### src/rtl/alu_pkg.sv
// Shared definitions for the execute-stage ALU with RV32M/RV64M multiply/divide.
// Op codes, default width and op-classification helpers.
package alu_pkg;

  localparam int unsigned XLEN_DEFAULT = 32;
  localparam int unsigned OPW          = 5;

  typedef enum logic [OPW-1:0] {
    OP_ADD    = 5'd0,
    OP_SUB    = 5'd1,
    OP_SLT    = 5'd2,
    OP_SLTU   = 5'd3,
    OP_GE     = 5'd4,
    OP_GEU    = 5'd5,
    OP_AND    = 5'd6,
    OP_OR     = 5'd7,
    OP_XOR    = 5'd8,
    OP_SLL    = 5'd9,
    OP_SRL    = 5'd10,
    OP_SRA    = 5'd11,
    OP_MUL    = 5'd16,
    OP_MULH   = 5'd17,
    OP_MULHSU = 5'd18,
    OP_MULHU  = 5'd19,
    OP_DIV    = 5'd20,
    OP_DIVU   = 5'd21,
    OP_REM    = 5'd22,
    OP_REMU   = 5'd23
  } op_e;

  // Which half / which quotient-remainder word the iterative unit returns
  typedef enum logic [1:0] {
    MD_MUL_LO,
    MD_MUL_HI,
    MD_DIV_Q,
    MD_DIV_R
  } md_mode_e;

  function automatic logic is_mdu_op(op_e op);
    return op inside {OP_MUL, OP_MULH, OP_MULHSU, OP_MULHU,
                      OP_DIV, OP_DIVU, OP_REM, OP_REMU};
  endfunction

  function automatic logic is_signed_src1(op_e op);
    return op inside {OP_MUL, OP_MULH, OP_MULHSU, OP_DIV, OP_REM};
  endfunction

  // MULHSU treats src2 as unsigned
  function automatic logic is_signed_src2(op_e op);
    return op inside {OP_MUL, OP_MULH, OP_DIV, OP_REM};
  endfunction

  function automatic md_mode_e md_mode(op_e op);
    md_mode_e m;
    case (op)
      OP_MUL:                        m = MD_MUL_LO;
      OP_MULH, OP_MULHSU, OP_MULHU:  m = MD_MUL_HI;
      OP_DIV, OP_DIVU:               m = MD_DIV_Q;
      default:                       m = MD_DIV_R;
    endcase
    return m;
  endfunction

endpackage

### src/rtl/alu_mdu_muldiv_iter.sv
// Iterative radix-2 multiply (shift-add) / restoring divide on operand magnitudes.
// One step per cycle while step_i; final step and sign fixup are presented combinationally with done_c_o.
module muldiv_iter
  import alu_pkg::*;
#(
  parameter int unsigned XLEN = XLEN_DEFAULT
) (
  input  logic            clk,
  input  logic            rst,
  input  logic            start_i,
  input  logic            step_i,
  input  md_mode_e        mode_i,
  input  logic [XLEN-1:0] a_i,
  input  logic [XLEN-1:0] b_i,
  input  logic            neg_a_i,
  input  logic            neg_b_i,
  output logic            done_c_o,
  output logic [XLEN-1:0] res_c_o
);

  localparam int unsigned SHW = $clog2(XLEN);
  localparam int unsigned AW  = 2 * XLEN;

  logic [AW-1:0]   acc_q, acc_step;
  logic [XLEN-1:0] b_q;
  logic [SHW-1:0]  cnt_q;
  md_mode_e        mode_q;
  logic            neg_a_q, neg_b_q;

  logic            is_div;
  logic [XLEN:0]   mul_sum;
  logic [XLEN:0]   div_sh, div_diff;
  logic            div_ge;
  logic [AW-1:0]   prod;
  logic [XLEN-1:0] quo, rem;

  // Multiply: acc = {hi, multiplier}; divide: acc = {remainder, dividend/quotient}
  always_comb begin
    is_div   = (mode_q == MD_DIV_Q) || (mode_q == MD_DIV_R);
    mul_sum  = {1'b0, acc_q[AW-1:XLEN]} + (acc_q[0] ? {1'b0, b_q} : '0);
    div_sh   = {acc_q[AW-1:XLEN], acc_q[XLEN-1]};
    div_diff = div_sh - {1'b0, b_q};
    div_ge   = (div_sh >= {1'b0, b_q});
    if (is_div) begin
      acc_step = {(div_ge ? div_diff[XLEN-1:0] : div_sh[XLEN-1:0]),
                  acc_q[XLEN-2:0], div_ge};
    end else begin
      acc_step = {mul_sum, acc_q[XLEN-1:1]};
    end
  end

  always_comb begin
    prod = (neg_a_q ^ neg_b_q) ? -acc_step : acc_step;
    quo  = (neg_a_q ^ neg_b_q) ? -acc_step[XLEN-1:0] : acc_step[XLEN-1:0];
    rem  = neg_a_q ? -acc_step[AW-1:XLEN] : acc_step[AW-1:XLEN];
    case (mode_q)
      MD_MUL_LO: res_c_o = prod[XLEN-1:0];
      MD_MUL_HI: res_c_o = prod[AW-1:XLEN];
      MD_DIV_Q:  res_c_o = quo;
      default:   res_c_o = rem;
    endcase
  end

  assign done_c_o = step_i && (cnt_q == '0);

  always_ff @(posedge clk or posedge rst) begin
    if (rst) begin
      acc_q   <= '0;
      b_q     <= '0;
      cnt_q   <= '0;
      mode_q  <= MD_MUL_LO;
      neg_a_q <= 1'b0;
      neg_b_q <= 1'b0;
    end else if (start_i) begin
      acc_q   <= {{XLEN{1'b0}}, a_i};
      b_q     <= b_i;
      cnt_q   <= SHW'(XLEN - 1);
      mode_q  <= mode_i;
      neg_a_q <= neg_a_i;
      neg_b_q <= neg_b_i;
    end else if (step_i) begin
      acc_q <= acc_step;
      if (cnt_q != '0) cnt_q <= cnt_q - 1'b1;
    end
  end

endmodule

### src/rtl/alu_mdu.sv
// EX-stage ALU with handshaked iterative multiply/divide.
// Base ops and M-op special cases complete in one cycle; other M ops iterate XLEN cycles.
module alu_mdu
  import alu_pkg::*;
#(
  parameter int unsigned XLEN = XLEN_DEFAULT
) (
  input  logic            clk,
  input  logic            rst,
  input  logic            in_valid,
  output logic            in_ready,
  input  logic [OPW-1:0]  op,
  input  logic [XLEN-1:0] src1,
  input  logic [XLEN-1:0] src2,
  output logic            out_valid,
  input  logic            out_ready,
  output logic [XLEN-1:0] result,
  output logic            zero,
  output logic            busy
);

  localparam int unsigned SHW = $clog2(XLEN);
  localparam logic [XLEN-1:0] MOST_NEG = {1'b1, {(XLEN-1){1'b0}}};

  typedef enum logic [1:0] {S_IDLE, S_ITER, S_HOLD} state_e;

  state_e          state_q, state_d;
  logic [XLEN-1:0] result_q, result_d;
  logic            zero_q, out_valid_q, busy_q;

  op_e             op_w;
  logic [SHW-1:0]  shamt;
  logic [XLEN-1:0] base_res, quick_res;
  logic            div_zero, signed_ovf, go_iter;
  logic            neg1, neg2;
  logic [XLEN-1:0] mag1, mag2;
  logic            md_start, md_done;
  logic [XLEN-1:0] md_res;

  assign op_w  = op_e'(op);
  assign shamt = src2[SHW-1:0];

  // Single-cycle base unit; unlisted codes give 0
  always_comb begin
    base_res = '0;
    case (op_w)
      OP_ADD:  base_res = src1 + src2;
      OP_SUB:  base_res = src1 - src2;
      OP_SLT:  base_res = XLEN'($signed(src1) < $signed(src2));
      OP_SLTU: base_res = XLEN'(src1 < src2);
      OP_GE:   base_res = XLEN'($signed(src1) >= $signed(src2));
      OP_GEU:  base_res = XLEN'(src1 >= src2);
      OP_AND:  base_res = src1 & src2;
      OP_OR:   base_res = src1 | src2;
      OP_XOR:  base_res = src1 ^ src2;
      OP_SLL:  base_res = src1 << shamt;
      OP_SRL:  base_res = src1 >> shamt;
      OP_SRA:  base_res = $signed(src1) >>> shamt;
      default: base_res = '0;
    endcase
  end

  // M-op special cases resolved at accept without iterating
  always_comb begin
    div_zero   = (op_w inside {OP_DIV, OP_DIVU, OP_REM, OP_REMU}) && (src2 == '0);
    signed_ovf = (op_w inside {OP_DIV, OP_REM}) && (src1 == MOST_NEG) && (src2 == '1);
    if (div_zero) begin
      quick_res = (op_w inside {OP_DIV, OP_DIVU}) ? '1 : src1;
    end else if (signed_ovf) begin
      quick_res = (op_w == OP_DIV) ? MOST_NEG : '0;
    end else begin
      quick_res = base_res;
    end
    go_iter = is_mdu_op(op_w) && !div_zero && !signed_ovf;
    neg1    = is_signed_src1(op_w) && src1[XLEN-1];
    neg2    = is_signed_src2(op_w) && src2[XLEN-1];
    mag1    = neg1 ? -src1 : src1;
    mag2    = neg2 ? -src2 : src2;
  end

  always_comb begin
    state_d  = state_q;
    result_d = result_q;
    md_start = 1'b0;
    in_ready = 1'b0;
    case (state_q)
      S_IDLE: in_ready = 1'b1;
      S_ITER: begin
        if (md_done) begin
          result_d = md_res;
          state_d  = S_HOLD;
        end
      end
      S_HOLD: begin
        in_ready = out_ready;
        if (out_ready && !in_valid) state_d = S_IDLE;
      end
      default: state_d = S_IDLE;
    endcase
    if (rst) in_ready = 1'b0;
    if (in_valid && in_ready) begin
      if (go_iter) begin
        md_start = 1'b1;
        state_d  = S_ITER;
      end else begin
        result_d = quick_res;
        state_d  = S_HOLD;
      end
    end
  end

  always_ff @(posedge clk or posedge rst) begin
    if (rst) begin
      state_q     <= S_IDLE;
      result_q    <= '0;
      zero_q      <= 1'b1;
      out_valid_q <= 1'b0;
      busy_q      <= 1'b0;
    end else begin
      state_q     <= state_d;
      result_q    <= result_d;
      zero_q      <= (result_d == '0);
      out_valid_q <= (state_d == S_HOLD);
      busy_q      <= (state_d == S_ITER);
    end
  end

  assign out_valid = out_valid_q;
  assign result    = result_q;
  assign zero      = zero_q;
  assign busy      = busy_q;

  muldiv_iter #(.XLEN(XLEN)) u_muldiv (
    .clk      (clk),
    .rst      (rst),
    .start_i  (md_start),
    .step_i   (state_q == S_ITER),
    .mode_i   (md_mode(op_w)),
    .a_i      (mag1),
    .b_i      (mag2),
    .neg_a_i  (neg1),
    .neg_b_i  (neg2),
    .done_c_o (md_done),
    .res_c_o  (md_res)
  );

endmodule

### config.mk
export PLATFORM = ihp-sg13g2
export DESIGN_NAME = alu_mdu
export DESIGN_NICKNAME = d
export VERILOG_FILES = /design/src/rtl/alu_pkg.sv /design/src/rtl/alu_mdu_muldiv_iter.sv /design/src/rtl/alu_mdu.sv
export SDC_FILE = /design/constraint.sdc
export NUM_CORES = 1
export LEC_CHECK = 0
export BUFFER_PORTS_ARGS = -buffer_cell sg13g2_buf_4
export CAP_MARGIN = 20
export CORE_ASPECT_RATIO = 1.25
export CORE_MARGIN = 30
export CORE_UTILIZATION = 50
export CTS_CLUSTER_SIZE = 5
export DETAILED_ROUTE_END_ITERATION = 12
export GPL_ROUTABILITY_DRIVEN = 0
export GPL_TIMING_DRIVEN = 0
export HOLD_SLACK_MARGIN = 0.03
export PLACE_DENSITY = 0.66
export SLEW_MARGIN = 30
export SYNTH_ARGS = -nofsm -noshare
export SYNTH_HDL_FRONTEND = slang
export SYNTH_SLANG_ARGS = --single-unit
### constraint.sdc
create_clock -name clk -period 5.1 [get_ports clk]
set_input_delay 0.51 -clock clk [delete_from_list [all_inputs] [get_ports clk]]
set_output_delay 0.51 -clock clk [all_outputs]
set_load 0.01 [all_outputs]
Word level (Yosys, flattened, before mapping)
Index checks and enable logic that the tools add are counted.
Widths: inputs -> output; s select.

word-level totals
  register bits after elaboration = 142
  word-level logic and storage cells = 126

operators by class
  $add $sub $neg = 10
  $lt $le $gt $ge = 5
  equal/unequal tests = 28
  shift-type cells = 3
  muxes and demuxes = 33
  bitwise operators = 4
  reduce and logical (&&, ||, !) cells = 32

operators with widths
  kind                  count
  $mux 32               14
  $pmux 32 s12          1
  $mux 64               4
  $neg 32->32           4
  $pmux 32 s3           1
  $eq 32x32->1 const B  2
  $ge 32x32->1          2
  $logic_not 32->1      2
  $lt 32x32->1          2
  $neg 64->64           1
  $sub 32x32->32        2
  $eq 5x5->1 const B    8
  $add 32x32->33        1
  $ge 33x32->1          1
  $add 32x32->32        1
  $and 32x32->32        1
  $or 32x32->32         1
  $shl 32x5->32         1
  $shr 32x5->32         1
  $sshr 32x5->32        1
  $xor 32x32->32        1
  $eq 5x3->1 const B    4
  $eq 5x4->1 const B    4
  $mux 5                3
  other kinds (22)      52

Logic depth before layout (Yosys ltp)
Gate-level depths: netlist of run 1.

  depth after elaboration = 11
  gate-level depth with buffers = 31

Hierarchy
From an unflattened synthesis of run 1, not the netlist that was laid out.

unflattened totals
  cell total of the unflattened synthesis = 4059
  area, all modules = 47218.0 sq um

by module, submodules not included
  module       instances  cells each  area an instance (sq um)  seq. area each (sq um)
  muldiv_iter  1          2076        24387.8                   5143.8
  alu_mdu      1          1983        22830.3                   1714.6

Worst setup path after synthesis of run 1
OpenSTA, ideal clock, no wires.

  kind = input-to-reg
  from = input port src1[0]
  to = register zero_q, in the netlist zero
  library setup time = 124 ps
  arrival = 3374 ps
  required time = 4976 ps
  path slack = 1602 ps
  stages = 24
  path buffers = 7
  cell sequence = buf_4 or4_1 buf_1 nor4_2 nand3_1 buf_2 nor3_2 nand4_1 buf_2 or4_1 buf_4 nor3_2 and4_1 nor3_1 nand2b_1 buf_2 buf_4 o21ai_1 o21ai_1 or4_1 or4_1 nor4_2 nand4_1 or4_1

on the way
  word-level cells in the longest chain between the ends = 8

RTL lines
  what                                                    RTL line        text
  from (decl)                                             alu_mdu.sv:13   input logic [XLEN-1:0] src1,
  branches (longest 5 deep; another with $sub 32x32->32)  --
  $mux 32 *                                               alu_mdu.sv:102  if (go_iter) begin
  $mux 32 *                                               alu_mdu.sv:101  if (in_valid && in_ready) begin
  named net result_d[23]                                  alu_mdu.sv:28   logic [XLEN-1:0] result_q, result_d;
  $logic_not 32->1 *                                      alu_mdu.sv:122  zero_q <= (result_d == '0);
  to (signal assigned)                                    alu_mdu.sv:122
  to (decl)                                               alu_mdu.sv:29   logic zero_q, out_valid_q, busy_q;

Mark *: on every way through the listed nets, which the timed path passes.
A chain may end at the register's enable or synchronous reset.

Final worst setup path of run 1
  from = input port src2[2]
  to = register zero_q, in the netlist zero

on the way
  word-level cells in the longest chain between the ends = 8

RTL lines
  what                                                    RTL line        text
  from (decl)                                             alu_mdu.sv:14   input logic [XLEN-1:0] src2,
  branches (longest 5 deep; another with $sub 32x32->32)  --
  $mux 32 *                                               alu_mdu.sv:102
  $mux 32 *                                               alu_mdu.sv:101
  $logic_not 32->1 *                                      alu_mdu.sv:122

Every way passes the cells marked *.

==> impl_results.md, run 1 <==
* Largest fanout on the critical path at 8
* Core area at 0.0908 sq mm
* P&R area growth vs syn at 12.0%
* CTS clk-pin slew, worst paths at 0.02 ns
* Synth top cells by count: nand2_1 (455), o21ai_1 (446), nor2_1 (419)
* Placed Cells at roughly 4400
* I/O pin cnt at approximately 110
* Setup violators final at 0
* H-tree levels at 5
* Final ANT Viol Nets at 0
* DRT Pass-1 Iters at 6
* Root Buffer: buf_16
* Largest net degree at the start of global routing at 17
* MaxCap Viol Count at 0
* Clock latency on the worst-skew pair at approximately 0.3 ns
* Slew of the pin with the lowest slew margin at 0.592 ns
* CP arrival at between 5 and 6 ns
* Failing checks: fanout limit
* Via/cell ratio at 7.53
* Die footprint at around 0.13 sq mm
* WHS at 0.301 ns
* Status: finished, violations left
* Prevailing post-synth register cell: dfrbpq_1
* DPL Wire Length at between 150 and 200 mm
* Worst slew margin at between 70% and 80%
* Final WL at 183 mm
* Clock Path Buffers at 3
* Post-route setup slack at 0.0721 ns
* Area contributors post-synth: dfrbpq_1 (15%), o21ai_1 (8.9%), nand2_1 (7.2%), nor2_1 (6.7%), xnor2_1 (6.6%)
* Iteration-0 DRC Markers at about 4500
* Place WS at -1.55 ns
* Share of cells above drive strength 1 at 8.73%
* Setup slack, reg-to-reg at 0.19 ns
* Die H at 398 microns
* Via count at 33800
* Routed wl Metal4 at about 43 mm
* First-pass GRT wire length at 252 mm
* Fin. max-slew vios at 0
* Most frequent cell after synthesis: nand2_1
* Layout Cells excl Fill at approximately 4500
* Antenna cells at 0
* Site Rows at 89
* R2r startpoint: u_muldiv.b_q[21]
* DRT Metal2 WL at 73.6 mm
* Setup TNS at 0 ns
* Static leakage at 2700 nW
* Metal3 Wirelength at 65.8 mm
* Initial Utilization at 50.3%
* DR DRC count at 0
* Final Hold Fails at 0
* Reg2reg path depth at 34
* Crit path kind: primary input to register
* Netlist Area Pre-Place at about 0.046 sq mm
* Syn Nets at 4135
* Nets at approximately 4600
* Die Wd at 330 microns
* Netlist cell types at 41
* IO Port Bufs at 46
* Cell accounting for the most synthesized area: dfrbpq_1
* Pins over their fanout limit at 1
* Yosys warns at 1
* Overflow after GRT at 0
* FF+latch count, synth at 140
* Mapped Avg Cell Area at about 11 sq um
* CP Capture Type: register
* Vias in the first global route at 30000
* GRT Overall Usage at between 10% and 20%
* Worst IR Drop VDD at 11600 uV
* Clk_skew at between 0.009 and 0.01 ns
* Hold path start: u_muldiv.acc_q[30]
* Mapped Cells at just over 4000
* Critical Path RT at 5.27 ns
* Initial antenna violation count at 0
* Worst Hold Class: register to register
* CTS sink cnt at 140
* Period utilization at 98.6%
* Hold path depth at 2
* Num CTS Buffers at 49
* Pwr/cell area at 224 mW/mm^2
* DR WL/cell at ~41 microns
* Startpoint types: primary input
* CTS tree: built
* Fmax at 0.199 GHz
* Post-route minimum period at 5.03 ns
* Total power draw at between 10 and 15 mW
* CTS Hold Buffers Added at 0
* Top-area cell type share of the netlist area at between 10% and 20%
* Hold EP: u_muldiv.acc_q[30]
* N_taps at 0
* Seq/Total Area, Yosys at 15.0%
* RR Endpoint: zero
==> power breakdown <==
group | internal (mW) | switching [mW] | total (mW)
combinational | 2.92 | 4.40 | 7.32
sequential | 2.02 | 0.180 | 2.20
clock | 1.40 | 0.537 | 1.94
total | 6.34 | 5.12 | 11.5
==> critical path: stages <==
cell and delay, ns:
buf_2 0.07, buf_4 0.09, buf_1 0.20, inv_1 0.26, buf_1 0.21, buf_1 0.27, buf_1 0.22, buf_1 0.30
buf_1 0.22, buf_1 0.27, buf_1 0.24, buf_1 0.29, mux2_1 0.29, nand2_1 0.07, a21oi_1 0.08, o21ai_1 0.11
nand4_1 0.23, o21ai_1 0.22, nand2_1 0.08, a221oi_1 0.14, nand4_1 0.22, nor4_2 0.21, nand4_1 0.17, or4_1 0.22
==> sequential cells by signal (all words and copies together), names as in the netlist, 2 cells and up <==
signal / cells
u_muldiv.mode_q: 2
u_muldiv.cnt_q: 5
u_muldiv.acc_q: 64
result: 32
u_muldiv.b_q: 32
==> repair_timing <==
item / CTS / global route
setup endpoints to repair: 24 / 2
resized for setup: 25 / 22
pin swaps: 3 / 8
setup buffers: 2 / 12
==> placed cells by master, fill, tap and decap left out, drive strengths merged <==
cell type,count
xor2,57
or4,16
nor3,151
mux2,146
a221oi,112
nand3b,28
nand2b,126
a22oi,122
nand3,156
and3,36
nor4,48
o21ai,446
nand2,457
nor2b,77
inv,164
a21o,67
a21oi,283
or3,35
dfrbpq,140
and4,16
buf,961
and2,94
nor2,429
xnor2,209
nand4,57
or2,59
==> stage by stage <==
step	cell area (sq um)	util (%)
after floorplan	45700	-
after CTS	51000	56.1
final	51100	56.3
after global placement	46300	51.0
after global routing	51100	56.3
after detailed placement	48600	53.5
==> worst max path at each step <==
| stage | startpoint | endpoint | cells past startpoint |
|---|---|---|---|
| 2_1_floorplan | src1[0] | zero | 24 |
| 3_3_place_gp | src2[0] | zero | 22 |
| 3_5_place_dp | u_muldiv.mode_q[1] | zero | 29 |
| 4_1_cts | u_muldiv.mode_q[1] | zero | 29 |
| 5_1_grt | u_muldiv.b_q[21] | zero | 34 |
| 6_report | src2[2] | zero | 24 |
==> layer usage <==
| metal | up-vias | part of all wire (%) | GRT usage [%] |
|---|---|---|---|
| Metal5 | - | 0.37 | 0 |
| Metal4 | 179 | 23 | 9.13 |
| Metal3 | 3067 | 36 | 22.2 |
| Metal2 | 15700 | 40 | 41.6 |
| Metal1 | 14800 | - | - |
==> layout make-up <==
cell class | count | area [sq um]
sequential | 140 | 6860
fill | 5578 | 39600
clock inverter | 12 | 65.3
clock buffer | 49 | 2220
inverter | 152 | 836
multi-input combinational | 3227 | 32600
timing repair buffer | 370 | 3150
buffer | 542 | 5350
==> kinds of logic after synthesis <==
logic type | count (synthesis) | synth area share [%]
AOI/OAI and AO/OA | 1030 | 22.9
xor gates and xnor gates | 266 | 8.46
buffers and inverters | 695 | 13.5
DFF | 140 | 15.0
muxes | 146 | 5.80
and+or+nand+nor | 1785 | 34.3
(Power assumes the default switching activity.)
==> inputs of run 2 (changes only) <==
CORE_MARGIN = not set   (was 30)
PLACE_DENSITY = 0.63   (was 0.66)
==> impl_results.md, run 2 (synthesis gave the netlist of run 1 again) <==
* Placed Cells at 4421 (was 4418)
* DPL Wire Length at 158 mm (was 156 mm)
* Static leakage at 2710 nW (was 2700 nW)
* Post-route setup slack at -0.0122 ns (was 0.0721 ns)
* Post-route minimum period at 5.11 ns (was 5.03 ns)
* Worst slew margin at 72.7% (was 76.4%)
* GRT Overall Usage at 20.5% (was 17.6%)
* CTS clk-pin slew, worst paths at 0.02 ns (about the same)
* IO Port Bufs at 46 (unchanged)
* Antenna cells at 0 (unchanged)
* Via/cell ratio at 7.57 (was 7.53)
* Clk_skew at 0.0132 ns (was 0.00931 ns)
* Startpoint types: primary input (unchanged)
* Overflow after GRT at 0 (unchanged)
* Via count at 34000 (was 33800)
* DR WL/cell at 41.0 microns (was 40.7 microns)
* Layout Cells excl Fill at 4487 (was 4492)
* Crit path kind: primary input to register (unchanged)
* Slew of the pin with the lowest slew margin at 0.686 ns (was 0.592 ns)
* RSZ-0062 raised after global routing: no
* CP Capture Type: register (unchanged)
* Pwr/cell area at 223 mW/mm^2 (was 224 mW/mm^2)
* FILL cells at 5586 (was 5578)
* Die Wd at 305 microns (was 330 microns)
* Setup violators final at 1 (was 0)
* Status: finished, violations left (unchanged)
* I/O pin cnt at 109 (unchanged)
* Site Rows at 89 (unchanged)
* Root Buffer: buf_16 (unchanged)
* Critical Path RT at 5.27 ns (about the same)
* DR DRC count at 0 (unchanged)
* H-tree levels at 5 (unchanged)
* Clock latency on the worst-skew pair at 0.30 ns (about the same)
* Iteration-0 DRC Markers at 4544 (was 4509)
* Setup TNS at -0.0122 ns (was 0 ns)
* Routed wl Metal4 at 41.3 mm (was 42.7 mm)
* Die H at 373 microns (was 398 microns)
* Worst IR Drop VDD at 8080 uV (was 11600 uV)
* Num CTS Buffers at 49 (unchanged)
* Initial Utilization at 50.3% (unchanged)
* Nets at 4550 (was 4555)
* CTS tree: built (unchanged)
* Failing checks: fanout limit, setup timing (was fanout limit)
* CTS Hold Buffers Added at 0 (unchanged)
* MaxCap Viol Count at 0 (unchanged)
* Pins over their fanout limit at 1 (unchanged)
* CTS sink cnt at 140 (unchanged)
* Max reg flops at 64 (unchanged)
* Die footprint at 0.114 sq mm (was 0.131 sq mm)
* Period utilization at 100% (was 98.6%)
* Clock Path Buffers at 3 (unchanged)
* Vias in the first global route at 30200 (was 30000)
* R2r startpoint: u_muldiv.mode_q[1] (was u_muldiv.b_q[21])
* Final WL at 184 mm (was 183 mm)
* Biggest register: u_muldiv.acc_q (unchanged)
* Worst Hold Class: register to register (unchanged)
* Metal3 Wirelength at 65.1 mm (was 65.8 mm)
* P&R area growth vs syn at 11.9% (was 12.0%)
* Fmax at 0.196 GHz (was 0.199 GHz)
* Hold path start: u_muldiv.acc_q[16] (was u_muldiv.acc_q[30])
* Total power draw at 11.4 mW (was 11.5 mW)
* Final Hold Fails at 0 (unchanged)
* Core area at 0.0908 sq mm (unchanged)
* Most frequent cells in the layout: buf_1 (637), nand2_1 (455), o21ai_1 (446) (was buf_1 (639), nand2_1 (455), o21ai_1 (446))
* Largest net degree at the start of global routing at 17 (unchanged)
* DRT Metal2 WL at 76.8 mm (was 73.6 mm)
* Origin of the worst setup path: src2[2] (unchanged)
* Initial antenna violation count at 0 (unchanged)
* DRT Pass-1 Iters at 5 (was 6)
* Largest fanout on the critical path at 8 (unchanged)
* Final ANT Viol Nets at 0 (unchanged)
* Fin. max-slew vios at 0 (unchanged)
* Share of cells above drive strength 1 at 8.65% (was 8.73%)
* CP arrival at 5.28 ns (was 5.19 ns)
* N_taps at 0 (unchanged)
* Commonest non-fill, non-tap cell in the layout: buf_1 (unchanged)
* First-pass GRT wire length at 253 mm (was 252 mm)
[run 2: cell count changes in the layout (fill, tap and decap cells not counted)]
cell	delta
buf_1	-2
nor2_1	-1
buf_2	-8
nor2b_1	+1
buf_8	-1
buf_4	+6
nor4_2	-1
nor4_1	+1
nor2b_2	-1
nor2_2	+1
[run 2: final cells by class]
type	instances	area (sq um)	share of cell area [%]
clock buffer	49	2220	4.35
inverter	152	836	1.64
clock inverter	12	65.3	0.128
timing repair buffer	365	3110	6.09
buffer	542	5360	10.5
sequential	140	6860	13.4
multi-input combinational	3227	32600	63.9
[run 2: per-layer routing]
metal,share of wire [%],vias up,track usage [%]
Metal5,0.47,-,0
Metal4,22,224,10.5
Metal3,35,3013,25.4
Metal2,42,15900,49.8
Metal1,-,14800,-
[run 2: worst paths after layout]
check	slack, ns	cells past startpoint	to
setup / recovery	-0.01	24	zero
hold / removal	0.30	2	u_muldiv.acc_q[16]
setup reg to reg	0.23	29	zero
hold reg to reg	0.30	2	u_muldiv.acc_q[16]
max in group asynchronous	3.54	5	result[11]
min in group asynchronous	0.79	3	u_muldiv.b_q[8]
[run 2: what timing repair did]
item	in CTS	in global routing
resized for setup	30	19
endpoints found under the setup margin	24	1
setup buffers	1	5
pin swaps	3	10
[run 2: worst max-delay path, cell delays in order]
cell and delay, ns:
buf_2 0.07, buf_4 0.09, buf_1 0.20, inv_1 0.25
buf_1 0.22, buf_1 0.29, buf_1 0.22, buf_1 0.31
buf_1 0.22, buf_1 0.26, buf_1 0.24, buf_1 0.31
mux2_1 0.30, nand2_1 0.07, a21oi_1 0.07, o21ai_1 0.15
nand4_1 0.21, o21ai_1 0.21, nand2_1 0.08, a221oi_1 0.13
nand4_1 0.23, nor4_2 0.25, nand4_1 0.15, or4_1 0.21
[run 2: where the power goes]
group	internal (mW)	total [mW]	switching [mW]
combinational	2.91	7.27	4.37
clock	1.40	1.94	0.541
sequential	2.02	2.20	0.175
total	6.33	11.4	5.08
[run 2: through the flow]
step	hold slack, ns	setup slack (ns)	area (sq um)	utilization (%)
final	0.300	-0.0122	51100	56.3
after detailed placement	0.290	-1.69	48600	53.5
after floorplan	0.269	1.60	45700	-
after global placement	0.285	0.338	46300	51.0
after CTS	0.295	0.00894	51000	56.2
after global routing	0.314	0.0163	51100	56.3
